The PDK used here is IHP SG13G2 with a modified .lib file: the timing, capacitance and power values were changed, while the .lef, .gds and wire RC files are unchanged. All results below are for the modified .lib, and differ from what the original PDK gives.

**src/rtl/fetch_pc_gen.sv**
```systemverilog
// fetch_pc_gen: fetch-stage next-PC generator.
// Owns the architectural fetch PC, carries each instruction's prediction
// through D and X, and raises flush/redirect when the EXEC outcome disagrees
// with the path that was fetched.
// Optional build macro: FETCH_PC_STATS_EN adds saturating branch and
// mispredict counters (stat_branches, stat_mispredicts).
module fetch_pc_gen #(
    parameter logic [31:0] RESET_PC = 32'h0000_1000
) (
    input  logic        clk,
    input  logic        rst_n,
    input  logic        stall,
    input  logic [31:0] f_predict_addr,
    input  logic        f_predict_valid,
    input  logic        x_branch_valid,
    input  logic        x_branch_taken,
    input  logic [31:0] x_branch_target,
`ifdef FETCH_PC_STATS_EN
    output logic [15:0] stat_branches,
    output logic [15:0] stat_mispredicts,
`endif
    output logic [31:0] f_pc,
    output logic        f_pc_valid,
    output logic [31:0] d_pc,
    output logic        d_valid,
    output logic [31:0] x_pc,
    output logic        x_valid,
    output logic        flush,
    output logic        x_mispredict
);

    typedef enum logic [1:0] {
        ST_BOOT  = 2'd0,
        ST_RUN   = 2'd1,
        ST_REDIR = 2'd2
    } state_e;

    state_e      state_q;
    logic [31:0] f_pc_q;
    logic [31:0] f_pc_d;
    logic        f_pc_valid_q;

    // F->D tracking registers
    logic [31:0] d_pc_q;
    logic        d_valid_q;
    logic        d_pred_taken_q;
    logic [31:0] d_pred_target_q;

    // D->X tracking registers
    logic [31:0] x_pc_q;
    logic        x_valid_q;
    logic        x_pred_taken_q;
    logic [31:0] x_pred_target_q;

    logic [31:0] x_seq_next_s;
    logic [31:0] x_pred_next_s;
    logic [31:0] x_actual_next_s;
    logic        mispredict_s;

    // Compare the path fetched after the X instruction against its real outcome
    always_comb begin
        x_seq_next_s    = x_pc_q + 32'd4;
        x_pred_next_s   = x_pred_taken_q ? x_pred_target_q : x_seq_next_s;
        x_actual_next_s = x_branch_taken ? x_branch_target : x_seq_next_s;
        mispredict_s    = x_valid_q && x_branch_valid
                          && (x_actual_next_s != x_pred_next_s);
    end

    // Next fetch PC: redirect beats stall, stall beats prediction, else sequential
    always_comb begin
        f_pc_d = f_pc_q;
        if (state_q == ST_BOOT) begin
            f_pc_d = f_pc_q;
        end else if (mispredict_s) begin
            f_pc_d = x_actual_next_s;
        end else if (stall) begin
            f_pc_d = f_pc_q;
        end else if (f_predict_valid) begin
            f_pc_d = f_predict_addr;
        end else begin
            f_pc_d = f_pc_q + 32'd4;
        end
    end

    // Fetch FSM: boot bubble, normal run, one-cycle redirect bubble
    always_ff @(posedge clk or negedge rst_n) begin
        if (!rst_n) begin
            state_q      <= ST_BOOT;
            f_pc_q       <= RESET_PC;
            f_pc_valid_q <= 1'b0;
        end else begin
            f_pc_q <= f_pc_d;
            case (state_q)
                ST_BOOT: begin
                    state_q      <= ST_RUN;
                    f_pc_valid_q <= 1'b1;
                end
                ST_RUN, ST_REDIR: begin
                    state_q      <= mispredict_s ? ST_REDIR : ST_RUN;
                    f_pc_valid_q <= 1'b1;
                end
                default: begin
                    state_q      <= ST_BOOT;
                    f_pc_q       <= RESET_PC;
                    f_pc_valid_q <= 1'b0;
                end
            endcase
        end
    end

    // D and X tracking: flush kills both, stall holds D and bubbles X
    always_ff @(posedge clk or negedge rst_n) begin
        if (!rst_n) begin
            d_pc_q          <= 32'd0;
            d_valid_q       <= 1'b0;
            d_pred_taken_q  <= 1'b0;
            d_pred_target_q <= 32'd0;
            x_pc_q          <= 32'd0;
            x_valid_q       <= 1'b0;
            x_pred_taken_q  <= 1'b0;
            x_pred_target_q <= 32'd0;
        end else if (mispredict_s) begin
            d_valid_q <= 1'b0;
            x_valid_q <= 1'b0;
        end else if (stall) begin
            x_valid_q <= 1'b0;
        end else begin
            d_pc_q          <= f_pc_q;
            d_valid_q       <= f_pc_valid_q;
            d_pred_taken_q  <= f_predict_valid;
            d_pred_target_q <= f_predict_addr;
            x_pc_q          <= d_pc_q;
            x_valid_q       <= d_valid_q;
            x_pred_taken_q  <= d_pred_taken_q;
            x_pred_target_q <= d_pred_target_q;
        end
    end

`ifdef FETCH_PC_STATS_EN
    logic [15:0] stat_branches_q;
    logic [15:0] stat_mispredicts_q;
    logic        branch_resolved_s;

    // A resolved branch is any live X instruction flagged by EXEC
    always_comb begin
        branch_resolved_s = x_valid_q && x_branch_valid;
    end

    // Saturating event counters
    always_ff @(posedge clk or negedge rst_n) begin
        if (!rst_n) begin
            stat_branches_q    <= 16'd0;
            stat_mispredicts_q <= 16'd0;
        end else begin
            if (branch_resolved_s && (stat_branches_q != 16'hFFFF)) begin
                stat_branches_q <= stat_branches_q + 16'd1;
            end
            if (mispredict_s && (stat_mispredicts_q != 16'hFFFF)) begin
                stat_mispredicts_q <= stat_mispredicts_q + 16'd1;
            end
        end
    end

    assign stat_branches    = stat_branches_q;
    assign stat_mispredicts = stat_mispredicts_q;
`endif

    assign f_pc         = f_pc_q;
    assign f_pc_valid   = f_pc_valid_q;
    assign d_pc         = d_pc_q;
    assign d_valid      = d_valid_q;
    assign x_pc         = x_pc_q;
    assign x_valid      = x_valid_q;
    assign flush        = mispredict_s;
    assign x_mispredict = mispredict_s;

endmodule

```
**config.mk**
```make
export PLATFORM = ihp-sg13g2
export DESIGN_NAME = fetch_pc_gen
export DESIGN_NICKNAME = d
export VERILOG_FILES = /design/src/rtl/fetch_pc_gen.sv
export SDC_FILE = /design/constraint.sdc
export NUM_CORES = 1
export LEC_CHECK = 0
export ABC_CLOCK_PERIOD_IN_PS = 6300
export BUFFER_PORTS_ARGS = -buffer_cell sg13g2_buf_4
export CORE_UTILIZATION = 35
export DETAILED_ROUTE_END_ITERATION = 16
export LIB_FILES = /design/modified/sg13g2_stdcell_typ_1p20V_25C.lib
export PLACE_DENSITY_LB_ADDON = 0.3
export SLEW_MARGIN = 0
export SYNTH_ARGS = -nofsm -noshare
export SYNTH_HDL_FRONTEND = slang
export SYNTH_SLANG_ARGS = --single-unit
```
**constraint.sdc**
```tcl
create_clock -name clk -period 6.3 [get_ports clk]
set_input_delay 0.63 -clock clk [delete_from_list [all_inputs] [get_ports clk]]
set_output_delay 0.63 -clock clk [all_outputs]
set_load 0.05 [all_outputs]
```
**ihp-sg13g2_excerpts/config.mk**
```make
# Excerpt of ihp-sg13g2/config.mk
# A value set with ?= is a default, which the design's own settings replace.
export DONT_USE_CELLS += \
sg13g2_lgcp_1 \
sg13g2_sighold \
sg13g2_slgcp_1 \
sg13g2_dfrbp_2
export IO_PLACER_V ?= Metal2
export IO_PLACER_H ?= Metal3
export MIN_ROUTING_LAYER    ?= Metal2
export MAX_ROUTING_LAYER    ?= Metal5
```
**ihp-sg13g2_excerpts/tech.lef**
```lef
# Excerpt of ihp-sg13g2/lef/sg13g2_tech.lef
LAYER Metal2
  TYPE ROUTING ;
  DIRECTION VERTICAL ;
  PITCH 0.48 ;
  WIDTH 0.20 ;
END Metal2
LAYER Metal3
  TYPE ROUTING ;
  DIRECTION HORIZONTAL ;
  PITCH 0.42 ;
  WIDTH 0.20 ;
END Metal3
LAYER Metal4
  TYPE ROUTING ;
  DIRECTION VERTICAL ;
  PITCH 0.48 ;
  WIDTH 0.20 ;
END Metal4
LAYER Metal5
  TYPE ROUTING ;
  DIRECTION HORIZONTAL ;
  PITCH 0.42 ;
  WIDTH 0.20 ;
END Metal5
# Excerpt of ihp-sg13g2/lef/sg13g2_stdcell.lef
SITE CoreSite
  CLASS CORE ;
  SIZE 0.48 BY 3.78 ;
END CoreSite
```
**ihp-sg13g2_excerpts/setRC.tcl**
```tcl
# Excerpt of ihp-sg13g2/setRC.tcl
# Resistance in kohm and capacitance in pF, per um of wire. Final timing uses extracted values instead.
set_layer_rc -layer Metal2 -resistance 2.53519E-03 -capacitance 1.69121E-04
set_layer_rc -layer Metal3 -resistance 1.54329E-03 -capacitance 1.82832E-04
set_layer_rc -layer Metal4 -resistance 6.31424E-04 -capacitance 1.66454E-04
set_layer_rc -layer Metal5 -resistance 6.84051E-04 -capacitance 8.57431E-05
set_wire_rc -signal -resistance 2.07259E-03 -capacitance 1.73072E-04
set_wire_rc -clock -resistance 2.48603E-03 -capacitance 1.44812E-04
```
**ihp-sg13g2_excerpts/modified/cells.lib**
```liberty
/* modified .lib (not the original values) */
/* Excerpt of the modified library that the flow read. It holds, for a selection of cell families,
   the type with the most instances after synthesis (run 1). Some cells of the worst setup path
   after layout (run 1) are included. Some of that path's arcs have their delay table, with only the
   index points near the path's slews and loads. Of an arc's conditions, only those that set its
   delay on the path are kept. Further tables are examples, with their first few index points only.
   Other cells, attributes and tables are omitted. */
/* /design/modified/sg13g2_stdcell_typ_1p20V_25C.lib (modified) */
library (sg13g2_stdcell_typ_1p20V_25C) {
  delay_model : table_lookup;
  capacitive_load_unit (1,pf);
  leakage_power_unit : "1pW";
  time_unit : "1ns";
  voltage_unit : "1V";
  nom_voltage : 1.2;
  power_lut_template (POWER_7x7ds1) {
    variable_1 : input_transition_time;
    variable_2 : total_output_net_capacitance;
  }
  lu_table_template (TIMING_DELAY_7x7ds1) {
    variable_1 : input_net_transition;
    variable_2 : total_output_net_capacitance;
  }
  power_lut_template (passive_POWER_7x1ds1) {
    variable_1 : input_transition_time;
  }
  cell (sg13g2_a21o_1) {
    area : 12.7008;
    pin (X) {
      direction : "output";
      function : "((A1*A2)+B1)";
      timing () {
        related_pin : "B1";
        timing_sense : positive_unate;
        timing_type : combinational;
        when : "(A1 * !A2)";
        cell_rise (TIMING_DELAY_7x7ds1) {
          index_1 ("0.0966, 0.174, 0.3294");
          index_2 ("0.001, 0.0234");
          values ( \
            "0.148682, 0.264703", \
            "0.185022, 0.305033", \
            "0.235729, 0.363871" \
          );
        }
      }
    }
    pin (A1) {
      direction : "input";
      capacitance : 0.0033698;
    }
    pin (A2) {
      direction : "input";
      capacitance : 0.0034811;
    }
    pin (B1) {
      direction : "input";
      capacitance : 0.00326322;
    }
  }
  cell (sg13g2_a21oi_1) {
    area : 9.072;
    cell_leakage_power : 165.992;
    pin (Y) {
      direction : "output";
      function : "!((A1*A2)+B1)";
    }
    pin (A1) {
      direction : "input";
      capacitance : 0.00373726;
    }
    pin (A2) {
      direction : "input";
      capacitance : 0.00378137;
    }
    pin (B1) {
      direction : "input";
      capacitance : 0.00356908;
    }
  }
  cell (sg13g2_a221oi_1) {
    area : 14.5152;
    pin (Y) {
      direction : "output";
      function : "!((A1*A2)+(B1*B2)+C1)";
      timing () {
        related_pin : "C1";
        timing_sense : negative_unate;
        timing_type : combinational;
        when : "(!A1 * !A2 * B1 * !B2)";
        cell_rise (TIMING_DELAY_7x7ds1) {
          index_1 ("0.174, 0.3294");
          index_2 ("0.001, 0.0234, 0.039");
          values ( \
            "0.186889, 0.499742, 0.695014", \
            "0.234609, 0.604907, 0.80963" \
          );
        }
      }
    }
    pin (A1) {
      direction : "input";
      capacitance : 0.00367852;
    }
    pin (A2) {
      direction : "input";
      capacitance : 0.00372306;
    }
    pin (B1) {
      direction : "input";
      capacitance : 0.00362642;
    }
    pin (B2) {
      direction : "input";
      capacitance : 0.00374553;
    }
    pin (C1) {
      direction : "input";
      capacitance : 0.00354132;
    }
  }
  cell (sg13g2_and2_1) {
    area : 9.072;
    cell_leakage_power : 115.592;
    pin (X) {
      direction : "output";
      function : "(A*B)";
    }
    pin (A) {
      direction : "input";
      capacitance : 0.00272054;
    }
    pin (B) {
      direction : "input";
      capacitance : 0.00271365;
    }
  }
  cell (sg13g2_and4_1) {
    area : 14.5152;
    pin (X) {
      direction : "output";
      function : "(A*B*C*D)";
      timing () {
        related_pin : "C";
        timing_sense : positive_unate;
        timing_type : combinational;
        cell_rise (TIMING_DELAY_7x7ds1) {
          index_1 ("0.0186, 0.0966, 0.174, 0.3294");
          index_2 ("0.0234, 0.039");
          values ( \
            "0.221081, 0.266652", \
            "0.249964, 0.295857", \
            "0.272915, 0.318933", \
            "0.310414, 0.356789" \
          );
        }
      }
    }
    pin (A) {
      direction : "input";
      capacitance : 0.00253565;
    }
    pin (B) {
      direction : "input";
      capacitance : 0.0026705;
    }
    pin (C) {
      direction : "input";
      capacitance : 0.00266557;
    }
    pin (D) {
      direction : "input";
      capacitance : 0.00267409;
    }
  }
  cell (sg13g2_buf_1) {
    area : 7.2576;
    cell_leakage_power : 98.1821;
    pin (X) {
      direction : "output";
      function : "A";
      timing () {
        related_pin : "A";
        timing_sense : positive_unate;
        timing_type : combinational;
        cell_rise (TIMING_DELAY_7x7ds1) {
          index_1 ("0.0966, 0.174, 0.3294, 0.6408");
          index_2 ("0.001, 0.0234, 0.039, 0.0648");
          values ( \
            "0.140227, 0.252195, 0.325959, 0.447326", \
            "0.175402, 0.288617, 0.36224, 0.483812", \
            "0.224615, 0.34257, 0.416054, 0.537077", \
            "0.290775, 0.420824, 0.493678, 0.614547" \
          );
        }
      }
    }
    pin (A) {
      direction : "input";
      capacitance : 0.00221812;
    }
  }
  cell (sg13g2_dfrbpq_1) {
    area : 48.9888;
    cell_leakage_power : 413.518;
    pin (Q) {
      direction : "output";
      function : "IQ";
      timing () {
        related_pin : "CLK";
        timing_sense : non_unate;
        timing_type : rising_edge;
        cell_rise (TIMING_DELAY_7x7ds1) {
          index_1 ("0.0186, 0.0966");
          index_2 ("0.0234, 0.039, 0.0648");
          values ( \
            "0.228203, 0.272818, 0.346844", \
            "0.267493, 0.312228, 0.385885" \
          );
        }
      }
    }
    pin (CLK) {
      direction : "input";
      capacitance : 0.00396064;
      internal_power () {
        rise_power (passive_POWER_7x1ds1) {
          index_1 ("0.0186, 0.0966");
          values ( \
            "0.00684902, 0.00660951" \
          );
        }
      }
    }
    pin (D) {
      direction : "input";
      capacitance : 0.00203006;
    }
    pin (RESET_B) {
      direction : "input";
      capacitance : 0.00727392;
    }
    ff (IQ,IQN) {
      clear : "RESET_B'";
      clocked_on : "CLK";
      next_state : "D";
    }
  }
  cell (sg13g2_inv_1) {
    area : 5.4432;
    cell_leakage_power : 97.0249;
    pin (Y) {
      direction : "output";
      function : "!(A)";
      timing () {
        related_pin : "A";
        timing_sense : negative_unate;
        timing_type : combinational;
        cell_rise (TIMING_DELAY_7x7ds1) {
          index_1 ("0.0186, 0.0966, 0.174");
          index_2 ("0.001, 0.0234, 0.039");
          values ( \
            "0.0351656, 0.145174, 0.219114", \
            "0.0681151, 0.217818, 0.294705", \
            "0.0845754, 0.275361, 0.361215" \
          );
        }
      }
    }
    pin (A) {
      direction : "input";
      capacitance : 0.00418648;
    }
  }
  cell (sg13g2_mux2_1) {
    area : 18.144;
    cell_leakage_power : 194.608;
    pin (X) {
      direction : "output";
      function : "(!S*A0)+(S*A1)";
      timing () {
        related_pin : "A0";
        timing_sense : positive_unate;
        timing_type : combinational;
        cell_rise (TIMING_DELAY_7x7ds1) {
          index_1 ("0.0186, 0.0966, 0.174");
          index_2 ("0.001, 0.0234");
          values ( \
            "0.103424, 0.195873", \
            "0.149915, 0.242799", \
            "0.181552, 0.275605" \
          );
        }
      }
      internal_power () {
        related_pin : "S";
        rise_power (POWER_7x7ds1) {
          index_1 ("0.0186, 0.0966");
          index_2 ("0.001, 0.0234");
          values ( \
            "0.00680758, 0.00709303", \
            "0.00673907, 0.00701005" \
          );
        }
      }
    }
    pin (A0) {
      direction : "input";
      capacitance : 0.00342008;
    }
    pin (A1) {
      direction : "input";
      capacitance : 0.00354807;
    }
    pin (S) {
      direction : "input";
      capacitance : 0.00621188;
    }
  }
  cell (sg13g2_nand2_1) {
    area : 7.2576;
    cell_leakage_power : 128.368;
    pin (Y) {
      direction : "output";
      function : "!(A*B)";
    }
    pin (A) {
      direction : "input";
      capacitance : 0.00285707;
    }
    pin (B) {
      direction : "input";
      capacitance : 0.00294834;
    }
  }
  cell (sg13g2_nand4_1) {
    area : 10.8864;
    pin (Y) {
      direction : "output";
      function : "!(A*B*C*D)";
      timing () {
        related_pin : "C";
        timing_sense : negative_unate;
        timing_type : combinational;
        cell_fall (TIMING_DELAY_7x7ds1) {
          index_1 ("0.0186, 0.0966, 0.174, 0.3294");
          index_2 ("0.001, 0.0234, 0.039");
          values ( \
            "0.109282, 0.354817, 0.523877", \
            "0.144679, 0.396201, 0.565836", \
            "0.169413, 0.432175, 0.602767", \
            "0.205947, 0.496788, 0.672827" \
          );
        }
      }
    }
    pin (A) {
      direction : "input";
      capacitance : 0.00284232;
    }
    pin (B) {
      direction : "input";
      capacitance : 0.00298024;
    }
    pin (C) {
      direction : "input";
      capacitance : 0.00299878;
    }
    pin (D) {
      direction : "input";
      capacitance : 0.00296935;
    }
  }
  cell (sg13g2_nor2_1) {
    area : 7.2576;
    cell_leakage_power : 87.8989;
    pin (Y) {
      direction : "output";
      function : "!(A+B)";
    }
    pin (A) {
      direction : "input";
      capacitance : 0.00301027;
    }
    pin (B) {
      direction : "input";
      capacitance : 0.00288987;
    }
  }
  cell (sg13g2_nor4_2) {
    area : 21.7728;
    pin (Y) {
      direction : "output";
      function : "!(A+B+C+D)";
      timing () {
        related_pin : "B";
        timing_sense : negative_unate;
        timing_type : combinational;
        cell_rise (TIMING_DELAY_7x7ds1) {
          index_1 ("0.174, 0.3294, 0.6408");
          index_2 ("0.001, 0.0468, 0.078");
          values ( \
            "0.16163, 0.467765, 0.669713", \
            "0.186428, 0.511654, 0.714689", \
            "0.21635, 0.589741, 0.801646" \
          );
        }
      }
    }
    pin (A) {
      direction : "input";
      capacitance : 0.00570129;
    }
    pin (B) {
      direction : "input";
      capacitance : 0.00565999;
    }
    pin (C) {
      direction : "input";
      capacitance : 0.00561534;
    }
    pin (D) {
      direction : "input";
      capacitance : 0.00547863;
    }
  }
  cell (sg13g2_o21ai_1) {
    area : 9.072;
    cell_leakage_power : 193.759;
    pin (Y) {
      direction : "output";
      function : "!((A1+A2)*B1)";
      timing () {
        related_pin : "A1";
        timing_sense : negative_unate;
        timing_type : combinational;
        cell_rise (TIMING_DELAY_7x7ds1) {
          index_1 ("0.0186, 0.0966");
          index_2 ("0.001, 0.0234");
          values ( \
            "0.0989254, 0.330968", \
            "0.141115, 0.378927" \
          );
        }
      }
    }
    pin (A1) {
      direction : "input";
      capacitance : 0.00343898;
    }
    pin (A2) {
      direction : "input";
      capacitance : 0.00340741;
    }
    pin (B1) {
      direction : "input";
      capacitance : 0.00327382;
    }
  }
  cell (sg13g2_or2_1) {
    area : 9.072;
    cell_leakage_power : 135.576;
    pin (X) {
      direction : "output";
      function : "(A+B)";
      timing () {
        related_pin : "A";
        timing_sense : positive_unate;
        timing_type : combinational;
        cell_rise (TIMING_DELAY_7x7ds1) {
          index_1 ("0.0186, 0.0966, 0.174");
          index_2 ("0.001, 0.0234");
          values ( \
            "0.072713, 0.15782", \
            "0.120654, 0.206436", \
            "0.151571, 0.238475" \
          );
        }
      }
    }
    pin (A) {
      direction : "input";
      capacitance : 0.00298719;
    }
    pin (B) {
      direction : "input";
      capacitance : 0.00277952;
    }
  }
  cell (sg13g2_xnor2_1) {
    area : 14.5152;
    cell_leakage_power : 336.947;
    pin (Y) {
      direction : "output";
      function : "!(A^B)";
      timing () {
        related_pin : "A";
        timing_sense : non_unate;
        timing_type : combinational;
        cell_rise (TIMING_DELAY_7x7ds1) {
          index_1 ("0.0186, 0.0966");
          index_2 ("0.001, 0.0234, 0.039");
          values ( \
            "0.069083, 0.236747, 0.350961", \
            "0.104061, 0.2776, 0.392276" \
          );
        }
      }
      internal_power () {
        related_pin : "B";
        rise_power (POWER_7x7ds1) {
          index_1 ("0.0186, 0.0966");
          index_2 ("0.001, 0.0234, 0.039");
          values ( \
            "0.00525008, 0.00522826, 0.00510915", \
            "0.00502753, 0.00513158, 0.00510629" \
          );
        }
      }
    }
    pin (A) {
      direction : "input";
      capacitance : 0.00663371;
    }
    pin (B) {
      direction : "input";
      capacitance : 0.00600421;
    }
  }
}
```
Results with the modified .lib:
Word level (Yosys, flattened, before mapping) --
Index checks and enable logic that the tools add are counted.
Storage, ports and cells: register bits after elaboration 167, input bits 70, logic and storage cells 42
Operators by class: muxes and demuxes 14, reduce and logical (&&, ||, !) cells 7, equal/unequal tests 6, bitwise logic cells 2, add/sub/neg operators 2
Operators by type and width (number):
- $mux W32 | 7
- $add A32 B3 Y32 const B | 2
- $ne A32 B32 Y1 | 1
- $mux W1 | 5
- $pmux W2 S2 | 1
- $reduce_and A2 Y1 | 2
- $ne A3 B2 Y1 const B | 1
- $reduce_or A3 Y1 | 1
- $eq A2 B1 Y1 const B | 1
- $eq A2 B2 Y1 const B | 1
- $logic_and A1 B1 Y1 | 2
- $logic_not A2 Y1 | 1
- $mux W2 | 1
- $ne A2 B1 Y1 const B | 1
- $ne A2 B2 Y1 const B | 1
- $not A1 Y1 | 2
- $reduce_or A2 Y1 | 1

Logic depth before layout (Yosys ltp) --
Gate-level depths: netlist (run 1).
word-level depth 7, gate-level depth with buffers 18, gate-level depth less buffers 11

Least setup slack after synthesis (run 1) --
OpenSTA, ideal clock, no wires.
kind reg2out, from register x_pc_q[13] (netlist: x_pc[13]), to output port x_mispredict, setup slack 1.914 ns, cell stages (with the launch flop) 16, buffers on the path 6, arrival time 3.756 ns, data required time 5.670 ns, path through dfrbpq_1 > buf_8 > and4_1 > buf_4 > nand4_1 > buf_2 > buf_2 > nor2_1 > mux2_1 > a221oi_1 > nand4_1 > nor4_2 > and2_1 > a21oi_2 > buf_4 > buf_1
Between the ends: word-level cells in the longest chain between the ends 4
RTL lines:
- start, declared | line 50 | logic [31:0] x_pc_q;
- start signal, assigned | line 132 | x_pc_q <= d_pc_q;
- $add A32 B3 Y32 * | line 62 | x_seq_next_s = x_pc_q + 32'd4;
- $mux W32 (on tied branches) | line 64, 63
- $ne A32 B32 Y1 * | line 66 | && (x_actual_next_s != x_pred_next_s);
- $logic_and A1 B1 Y1 * | line 66
- end, declared | line 29 | output logic x_mispredict
Every way passes the cells marked *; elsewhere a longest branch is shown, timed or not.

Worst setup path in the final report (run 1) --
from register x_pc_q[4] (netlist: x_pc[4]), to output port x_mispredict
Same word-level chain as after synthesis.

Cells and area after synthesis (run 1), for the excerpt's cell types --
Cells by type:
- dfrbpq_1 | number 167, area 8181.1 um^2
- mux2_1 | number 165, area 2993.8 um^2
- buf_1 | number 102, area 740.3 um^2
- nand2_1 | number 100, area 725.8 um^2
- o21ai_1 | number 89, area 807.4 um^2
- nor2_1 | number 82, area 595.1 um^2
- xnor2_1 | number 74, area 1074.1 um^2
- nand4_1 | number 50, area 544.3 um^2
- a21oi_1 | number 49, area 444.5 um^2
- a221oi_1 | number 38, area 551.6 um^2
- inv_1 | number 32, area 174.2 um^2
- and2_1 | number 23, area 208.7 um^2
- and4_1 | number 15, area 217.7 um^2
- or2_1 | number 14, area 127.0 um^2
- a21o_1 | number 7, area 88.9 um^2
- nor4_2 | number 5, area 108.9 um^2
- other types (18) | number 306, area 3738.5 um^2
- all cells | number 1318, area 21321.8 um^2

Slew, load and delay along the final worst setup path (run 1) --
Loads are pin plus wire capacitance. Wire resistance can move a delay away from a plain table lookup.
Launch: kind reg2out, launch clock arrival 0.7008 ns
Arc by arc:
- dfrbpq_1 | arc CLK -> Q, transitions rise -> rise, input wire delay 0.0000 ns, input transition 0.0518 ns, load capacitance 0.0253 pF, arc delay 0.2503 ns, output arrival 0.9511 ns
- buf_1 | arc A -> X, transitions rise -> rise, input wire delay 0.0004 ns, input transition 0.1120 ns, load capacitance 0.0356 pF, arc delay 0.3166 ns, output arrival 1.2681 ns
- and4_1 | arc C -> X, transitions rise -> rise, input wire delay 0.0005 ns, input transition 0.2543 ns, load capacitance 0.0339 pF, arc delay 0.3231 ns, output arrival 1.5917 ns
- buf_1 | arc A -> X, transitions rise -> rise, input wire delay 0.0007 ns, input transition 0.1568 ns, load capacitance 0.0339 pF, arc delay 0.3300 ns, output arrival 1.9224 ns
- buf_1 | arc A -> X, transitions rise -> rise, input wire delay 0.0003 ns, input transition 0.2435 ns, load capacitance 0.0194 pF, arc delay 0.2918 ns, output arrival 2.2145 ns
- and4_1 | arc C -> X, transitions rise -> rise, input wire delay 0.0003 ns, input transition 0.1509 ns, load capacitance 0.0351 pF, arc delay 0.3002 ns, output arrival 2.5149 ns
- a21o_1 | arc B1 -> X, transitions rise -> rise, input wire delay 0.0006 ns, input transition 0.1605 ns, load capacitance 0.0041 pF, arc delay 0.1950 ns, output arrival 2.7105 ns
- nand4_1 | arc C -> Y, transitions rise -> fall, input wire delay 0.0000 ns, input transition 0.0594 ns, load capacitance 0.0140 pF, arc delay 0.2719 ns, output arrival 2.9824 ns
- a221oi_1 | arc C1 -> Y, transitions fall -> rise, input wire delay 0.0004 ns, input transition 0.2588 ns, load capacitance 0.0073 pF, arc delay 0.3092 ns, output arrival 3.2919 ns
- nand4_1 | arc C -> Y, transitions rise -> fall, input wire delay 0.0001 ns, input transition 0.2881 ns, load capacitance 0.0080 pF, arc delay 0.2852 ns, output arrival 3.5773 ns
- nor4_2 | arc B -> Y, transitions fall -> rise, input wire delay 0.0001 ns, input transition 0.1953 ns, load capacitance 0.0269 pF, arc delay 0.3395 ns, output arrival 3.9169 ns
- and2_1 | arc A -> X, transitions rise -> rise, input wire delay 0.0007 ns, input transition 0.3212 ns, load capacitance 0.0224 pF, arc delay 0.2199 ns, output arrival 4.1375 ns
- a21oi_2 | arc A2 -> Y, transitions rise -> fall, input wire delay 0.0002 ns, input transition 0.1080 ns, load capacitance 0.0416 pF, arc delay 0.2863 ns, output arrival 4.4240 ns
- buf_1 | arc A -> X, transitions fall -> fall, input wire delay 0.0003 ns, input transition 0.3079 ns, load capacitance 0.0513 pF, arc delay 0.4254 ns, output arrival 4.8497 ns
- buf_4 | arc A -> X, transitions fall -> fall, input wire delay 0.0029 ns, input transition 0.2786 ns, load capacitance 0.0529 pF, arc delay 0.3166 ns, output arrival 5.1692 ns
End of the path: arrival time 5.1700 ns, data required time 5.6700 ns, setup slack 0.5000 ns

Results with the modified .lib:
==> out/metrics.cfg, run 1 <==
[critical_path]
crit_type=reg -> out
crit_fanout=8
crit_top_cell=buf_1
worst_setup_path_end_kind=primary output
critPathArrivalTime_ns=5.17
reg2reg_depth=15
crit_chain=buf_1 -> and4_1 -> buf_1 -> buf_1 -> and4_1 -> a21o_1 -> nand4_1 -> a221oi_1 -> nand4_1 -> nor4_2 -> and2_1 -> a21oi_2 -> buf_1 -> buf_4
critical_path.max_stage_delay_ns=0.43
slowest_stage=buf_1
crit_required_ns=5.67
start_kind=flip-flop

[synthesis]
synth_top_area_frac=0.384
synth_flop_cell=dfrbpq_1
yosysTopAreaCell=dfrbpq_1
syn_area_sq_um=21300
synth_area_leaders=dfrbpq_1, mux2_1, xnor2_1, o21ai_1, buf_1
synth.distinct_cells=34
syn_inst=1318
ys_seq_area_frac=0.384
syn_avg_cell_area_sq_um=16.2
ys_ff_latch=167
ys_warn_count=1
yosysMostFrequentCell=dfrbpq_1
synth_common_cells=dfrbpq_1, mux2_1, buf_1
syn_nets=1388

[place]
port_buffers=170
dp_hpwl_um=48000
place_congestion=0.521
dp.cells=1487
post-place-ws_ns=0.850
post_dp_cell_area_sq_um=23200

[clock_network]
cts_tree=done
cts_setup_buffers=0
clockBufferDepth=3
cts_made_buffers=49
insertion_delay_ns=0.71
cts-root-buf=buf_8
post_cts_resized=0
clk_pin_slew_ns=0.06
postCtsHoldBufs=0
cts.sinks=167
h-tree-depth=5

[global_routing]
overflow=0
grt_pass1_wl_um=85100
grt_pass1_vias=10900
grt_usage=0.0954
grt_max_degree=17
antenna_found_initial=0

[cells_and_area]
fin_area_sq_um=24700
stdcell_count=1543
syn_to_final_growth_pct=16.0
nets=1608
antenna_cells=0
post-route-util=0.415
drive_gt1_frac=0.151

[flow_run]
maxCapViolations=0

[run_status]
status=finished, violations left
violations=max-fanout violations

[routing]
drt_iter0_markers=843
drc=0
wl_metal4_um=2060
via_per_inst=6.83
avgRoutedWirePerCell_um=37.8
dr_wl_metal3_um=28000
vias=10500
routed_wl_um=58300
dr.pass1.iters=5
ant_nets=0
wl_metal2_um=28100

[floorplan]
core-area_sq_um=59600
pin_count=171
die_y_um=282
initial_core_util=0.358
taps=0
rows=64
dieArea_sq_um=79400
dieWidth_um=282

[sta]
setup_viol=0
slew_headroom=0.654
tightest_slew_ns=0.867
period_share=0.921
worst_slack_ns=0.500
hold_ws_ns=0.189
max_freq_ghz=0.172
period_needed_ns=5.80
finClkSkew_ns=0.0236
hold_viol_final=0
drv_fanout=1
drv_slew=0
finalSetupTns_ns=0
rsz0062_at_grt=false

[pwr]
internal_power_mw=2.17
p_sw_mw=1.92
swShare=0.469
ir_worst_vdd_uv=3200
power.share.combinational=0.411
p_leak_nw=2240
seq_power_share=0.366
total_power_mw=4.09
power_frac_clock=0.223
powerDensity_nw_per_um2=165

[worst_hold_path]
min_path_type=in -> async

power groups by stage:
stage	logic (mW)	clock network, mW	registers (mW)
5_1_grt	1.81	0.966	1.55
6_report	1.68	0.911	1.50
3_5_place_dp	1.67	0	1.52
2_1_floorplan	0.828	0	1.73
4_1_cts	1.68	0.915	1.50
3_3_place_gp	1.67	0	1.51
worst paths after layout:
check | slack, ns | start | end
setup / recovery | 0.50 | x_pc[4] | x_mispredict
hold / removal | 0.19 | rst_n | d_pc[30]
setup reg to reg | 0.80 | x_pc[5] | f_pc[5]
hold reg to reg | 0.30 | d_valid | x_valid
max in group asynchronous | 4.11 | rst_n | x_pc[28]
min in group clk | 0.21 | f_predict_addr[26] | d_pred_target_q[26]
cells in the final DEF (no fill, tap or decap), types with 23 or more instances in the layout:
cell	synthesis	final
nor3_1	23	23
inv_1	32	39
nand3_1	47	47
buf_4	12	170
a22oi_1	26	26
nor2_1	82	82
o21ai_1	89	89
nand2_1	100	100
nand4_1	50	50
buf_1	102	159
nor4_1	23	23
dfrbpq_1	167	167
a21oi_1	49	49
xnor2_1	74	74
xor2_1	44	44
a221oi_1	38	38
mux2_1	165	165
buf_8	7	34
nand2b_1	29	29
and2_1	23	23
flip-flops by register name, indices dropped and copies added (netlist names), 2 cells and up:
name,count
d_pc,32
d_pred_target_q,32
f_pc,32
x_pc,32
x_pred_target_q,32
state_q,2
cell families after synthesis:
group / after synthesis / synth area share
and+or+nand+nor: 462 / 0.200
AOI/OAI and AO/OA: 210 / 0.103
buffers and inverters: 196 / 0.0924
DFF: 167 / 0.384
muxes: 165 / 0.140
xor gates and xnor gates: 118 / 0.0803
final cells by class:
class	count	area, sq um
Inverter	32	174
Timing Repair Buffer	333	3670
Multi-Input combinational cell	955	11200
Fill cell	3650	34800
Clock buffer	49	1500
Clock inverter	7	38.1
Sequential cell	167	8180
routing by layer:
| metal | global-route usage | part of all wire |
|---|---|---|
| Metal3 | 0.165 | 0.48 |
| Metal5 | 0.000344 | 0.0018 |
| Metal2 | 0.221 | 0.48 |
| Metal4 | 0.000755 | 0.035 |
critical path: cells and delay by family, from the launching register on:
| kind | cells | cell delay [ns] |
|---|---|---|
| flops | 1 | 0.25 |
| compound gates | 3 | 0.80 |
| buf+inv | 5 | 1.69 |
| simple gates | 6 | 1.74 |
No activity file was read; power rests on OpenSTA's default activity.
==> run 2, diff against run 1 <==
--- a/config.mk
+++ b/config.mk
@@ -5,12 +5,13 @@
 export SDC_FILE = /design/constraint.sdc
 export NUM_CORES = 1
 export LEC_CHECK = 0
-export ABC_CLOCK_PERIOD_IN_PS = 6300
+export ABC_CLOCK_PERIOD_IN_PS = 7300
 export BUFFER_PORTS_ARGS = -buffer_cell sg13g2_buf_4
 export CORE_UTILIZATION = 35
 export DETAILED_ROUTE_END_ITERATION = 16
 export LIB_FILES = /design/modified/sg13g2_stdcell_typ_1p20V_25C.lib
 export PLACE_DENSITY_LB_ADDON = 0.3
+export RECOVER_POWER = 50
 export SLEW_MARGIN = 0
 export SYNTH_ARGS = -nofsm -noshare
 export SYNTH_HDL_FRONTEND = slang
==> constraint.sdc (replaced) <==
create_clock -name clk -period 7.3 [get_ports clk]
set_input_delay 0.73 -clock clk [delete_from_list [all_inputs] [get_ports clk]]
set_output_delay 0.73 -clock clk [all_outputs]
set_load 0.05 [all_outputs]
Results with the modified .lib:
==> run 2 against run 1 <==
Against the previous run: non-clock buffer count fell by 18; the flow still finishes with violations (max-fanout violations); first-iteration DRC count fell by 18%; clock skew fell by 0.0089 ns; largest power group unchanged.
==> out/metrics.cfg, run 2 (synthesized netlist as in run 1, its figures left out) <==
[run_status]
status=finished, violations left
violations=max-fanout violations

[floorplan]
dieArea_sq_um=79400
core-area_sq_um=59600
dieWidth_um=282
pin_count=171
taps=0
initial_core_util=0.358
rows=64
die_y_um=282

[global_routing]
overflow=0
grt_pass1_wl_um=84700
antenna_found_initial=0
grt_usage=0.0947
grt_max_degree=17
grt_pass1_vias=10700

[sta]
slew_headroom=0.694
drv_slew=0
finClkSkew_ns=0.0147
hold_viol_final=0
max_freq_ghz=0.162
period_needed_ns=6.17
period_share=0.845
hold_ws_ns=0.309
tightest_slew_ns=0.768
rsz0062_at_grt=false
drv_fanout=1
finalSetupTns_ns=0
setup_viol=0

[cells_and_area]
final_common_cell=buf_1
syn_to_final_growth_pct=13.2
final_cell_mix=buf_1, dfrbpq_1, mux2_1, buf_4, nand2_1
num-fill-cells=3698
nets=1590
antenna_cells=0
drive_gt1_frac=0.111

[critical_path]
crit_required_ns=6.57
crit_type=reg -> out
critPathArrivalTime_ns=5.44
start_kind=flip-flop
critical_path.max_stage_delay_ns=0.45
worst_setup_path_end_kind=primary output
crit_chain=buf_1 -> and4_1 -> buf_1 -> buf_1 -> mux2_1 -> o21ai_1 -> nand4_1 -> a221oi_1 -> nand4_1 -> nor4_2 -> and2_1 -> a21oi_2 -> buf_1 -> buf_4
crit_top_cell=buf_1
crit_fanout=8
slowest_stage=buf_1

[place]
port_buffers=170
place_congestion=0.546
dp_hpwl_um=47800

[flow_run]
maxCapViolations=0

[pwr]
ir_worst_vdd_uv=2800
powerDensity_nw_per_um2=143
p_leak_nw=2260

[routing]
highest_layer=Metal5
dr_wl_metal3_um=27800
via_per_inst=6.92
avgRoutedWirePerCell_um=38.2
wl_metal4_um=2490
routed_wl_um=58300
dr.pass1.iters=5
drt_iter0_markers=695
wl_metal2_um=27900
vias=10600
drc=0
ant_nets=0

[clock_network]
postCtsHoldBufs=0
clk_pin_slew_ns=0.05
cts_setup_buffers=0
insertion_delay_ns=0.70
cts_tree=done
h-tree-depth=5
cts.sinks=167
cts-root-buf=buf_8
cts_made_buffers=49
clockBufferDepth=3
post_cts_resized=0

[worst_hold_path]
min_path_type=reg -> reg

[run 2: cell types whose count changed in the layout (fill, tap and decap cells not counted), sizes merged]
cell  previous run  this run
buf            382       364
[run 2: worst max-delay path: cells and delay by family (launching register included)]
kind,cells,cell delay (ns)
flops,1,0.23
buf+inv,5,1.97
compound gates,3,0.71
simple gates,5,1.50
mux,1,0.31
[run 2: final timing paths]
kind	start	endpoint	slack, ns	depth (start not counted)
max in group asynchronous	rst_n	d_pred_target_q[7]	4.43	5
worst min-delay path	d_valid	x_valid	0.31	1
min in group asynchronous	rst_n	d_pred_target_q[18]	0.60	1
worst min register to register	d_valid	x_valid	0.31	1
worst max-delay path	x_pc[3]	x_mispredict	1.13	14
worst max register to register	x_pc[3]	x_pc[30]	1.35	17
[run 2: layout make-up]
cell class | count | area (sq um) | area share
flip-flops and latches | 167 | 8180 | 0.339
clock buffers | 49 | 1500 | 0.0623
clock inverters | 7 | 38.1 | 0.00158
inverters | 32 | 174 | 0.00722
repair buffers | 315 | 3070 | 0.127
multi-input cells | 955 | 11200 | 0.463
[run 2: power by group]
group          switching [mW]  internal [mW]
registers               0.299          0.997
clock network           0.356          0.423
logic                   0.982          0.393
[run 2: per-layer routing]
layer | global-route usage | vias up
Metal2 | 0.220 | 5018
Metal1 | - | 5151
Metal5 | 0.000688 | -
Metal3 | 0.162 | 372
Metal4 | 0.00178 | 10
[run 2: stage by stage]
stage	cells	setup slack (ns)	cell area, sq um	power, mW	utilization
CTS	1525	1.12	24600	3.52	0.413
global placement	1469	1.45	23100	2.73	0.387
global route	1525	0.802	24100	3.64	0.405
floorplan	1318	2.81	21300	2.21	-
detailed placement	1469	1.15	23100	2.74	0.387
finish	1525	1.13	24100	3.45	0.405
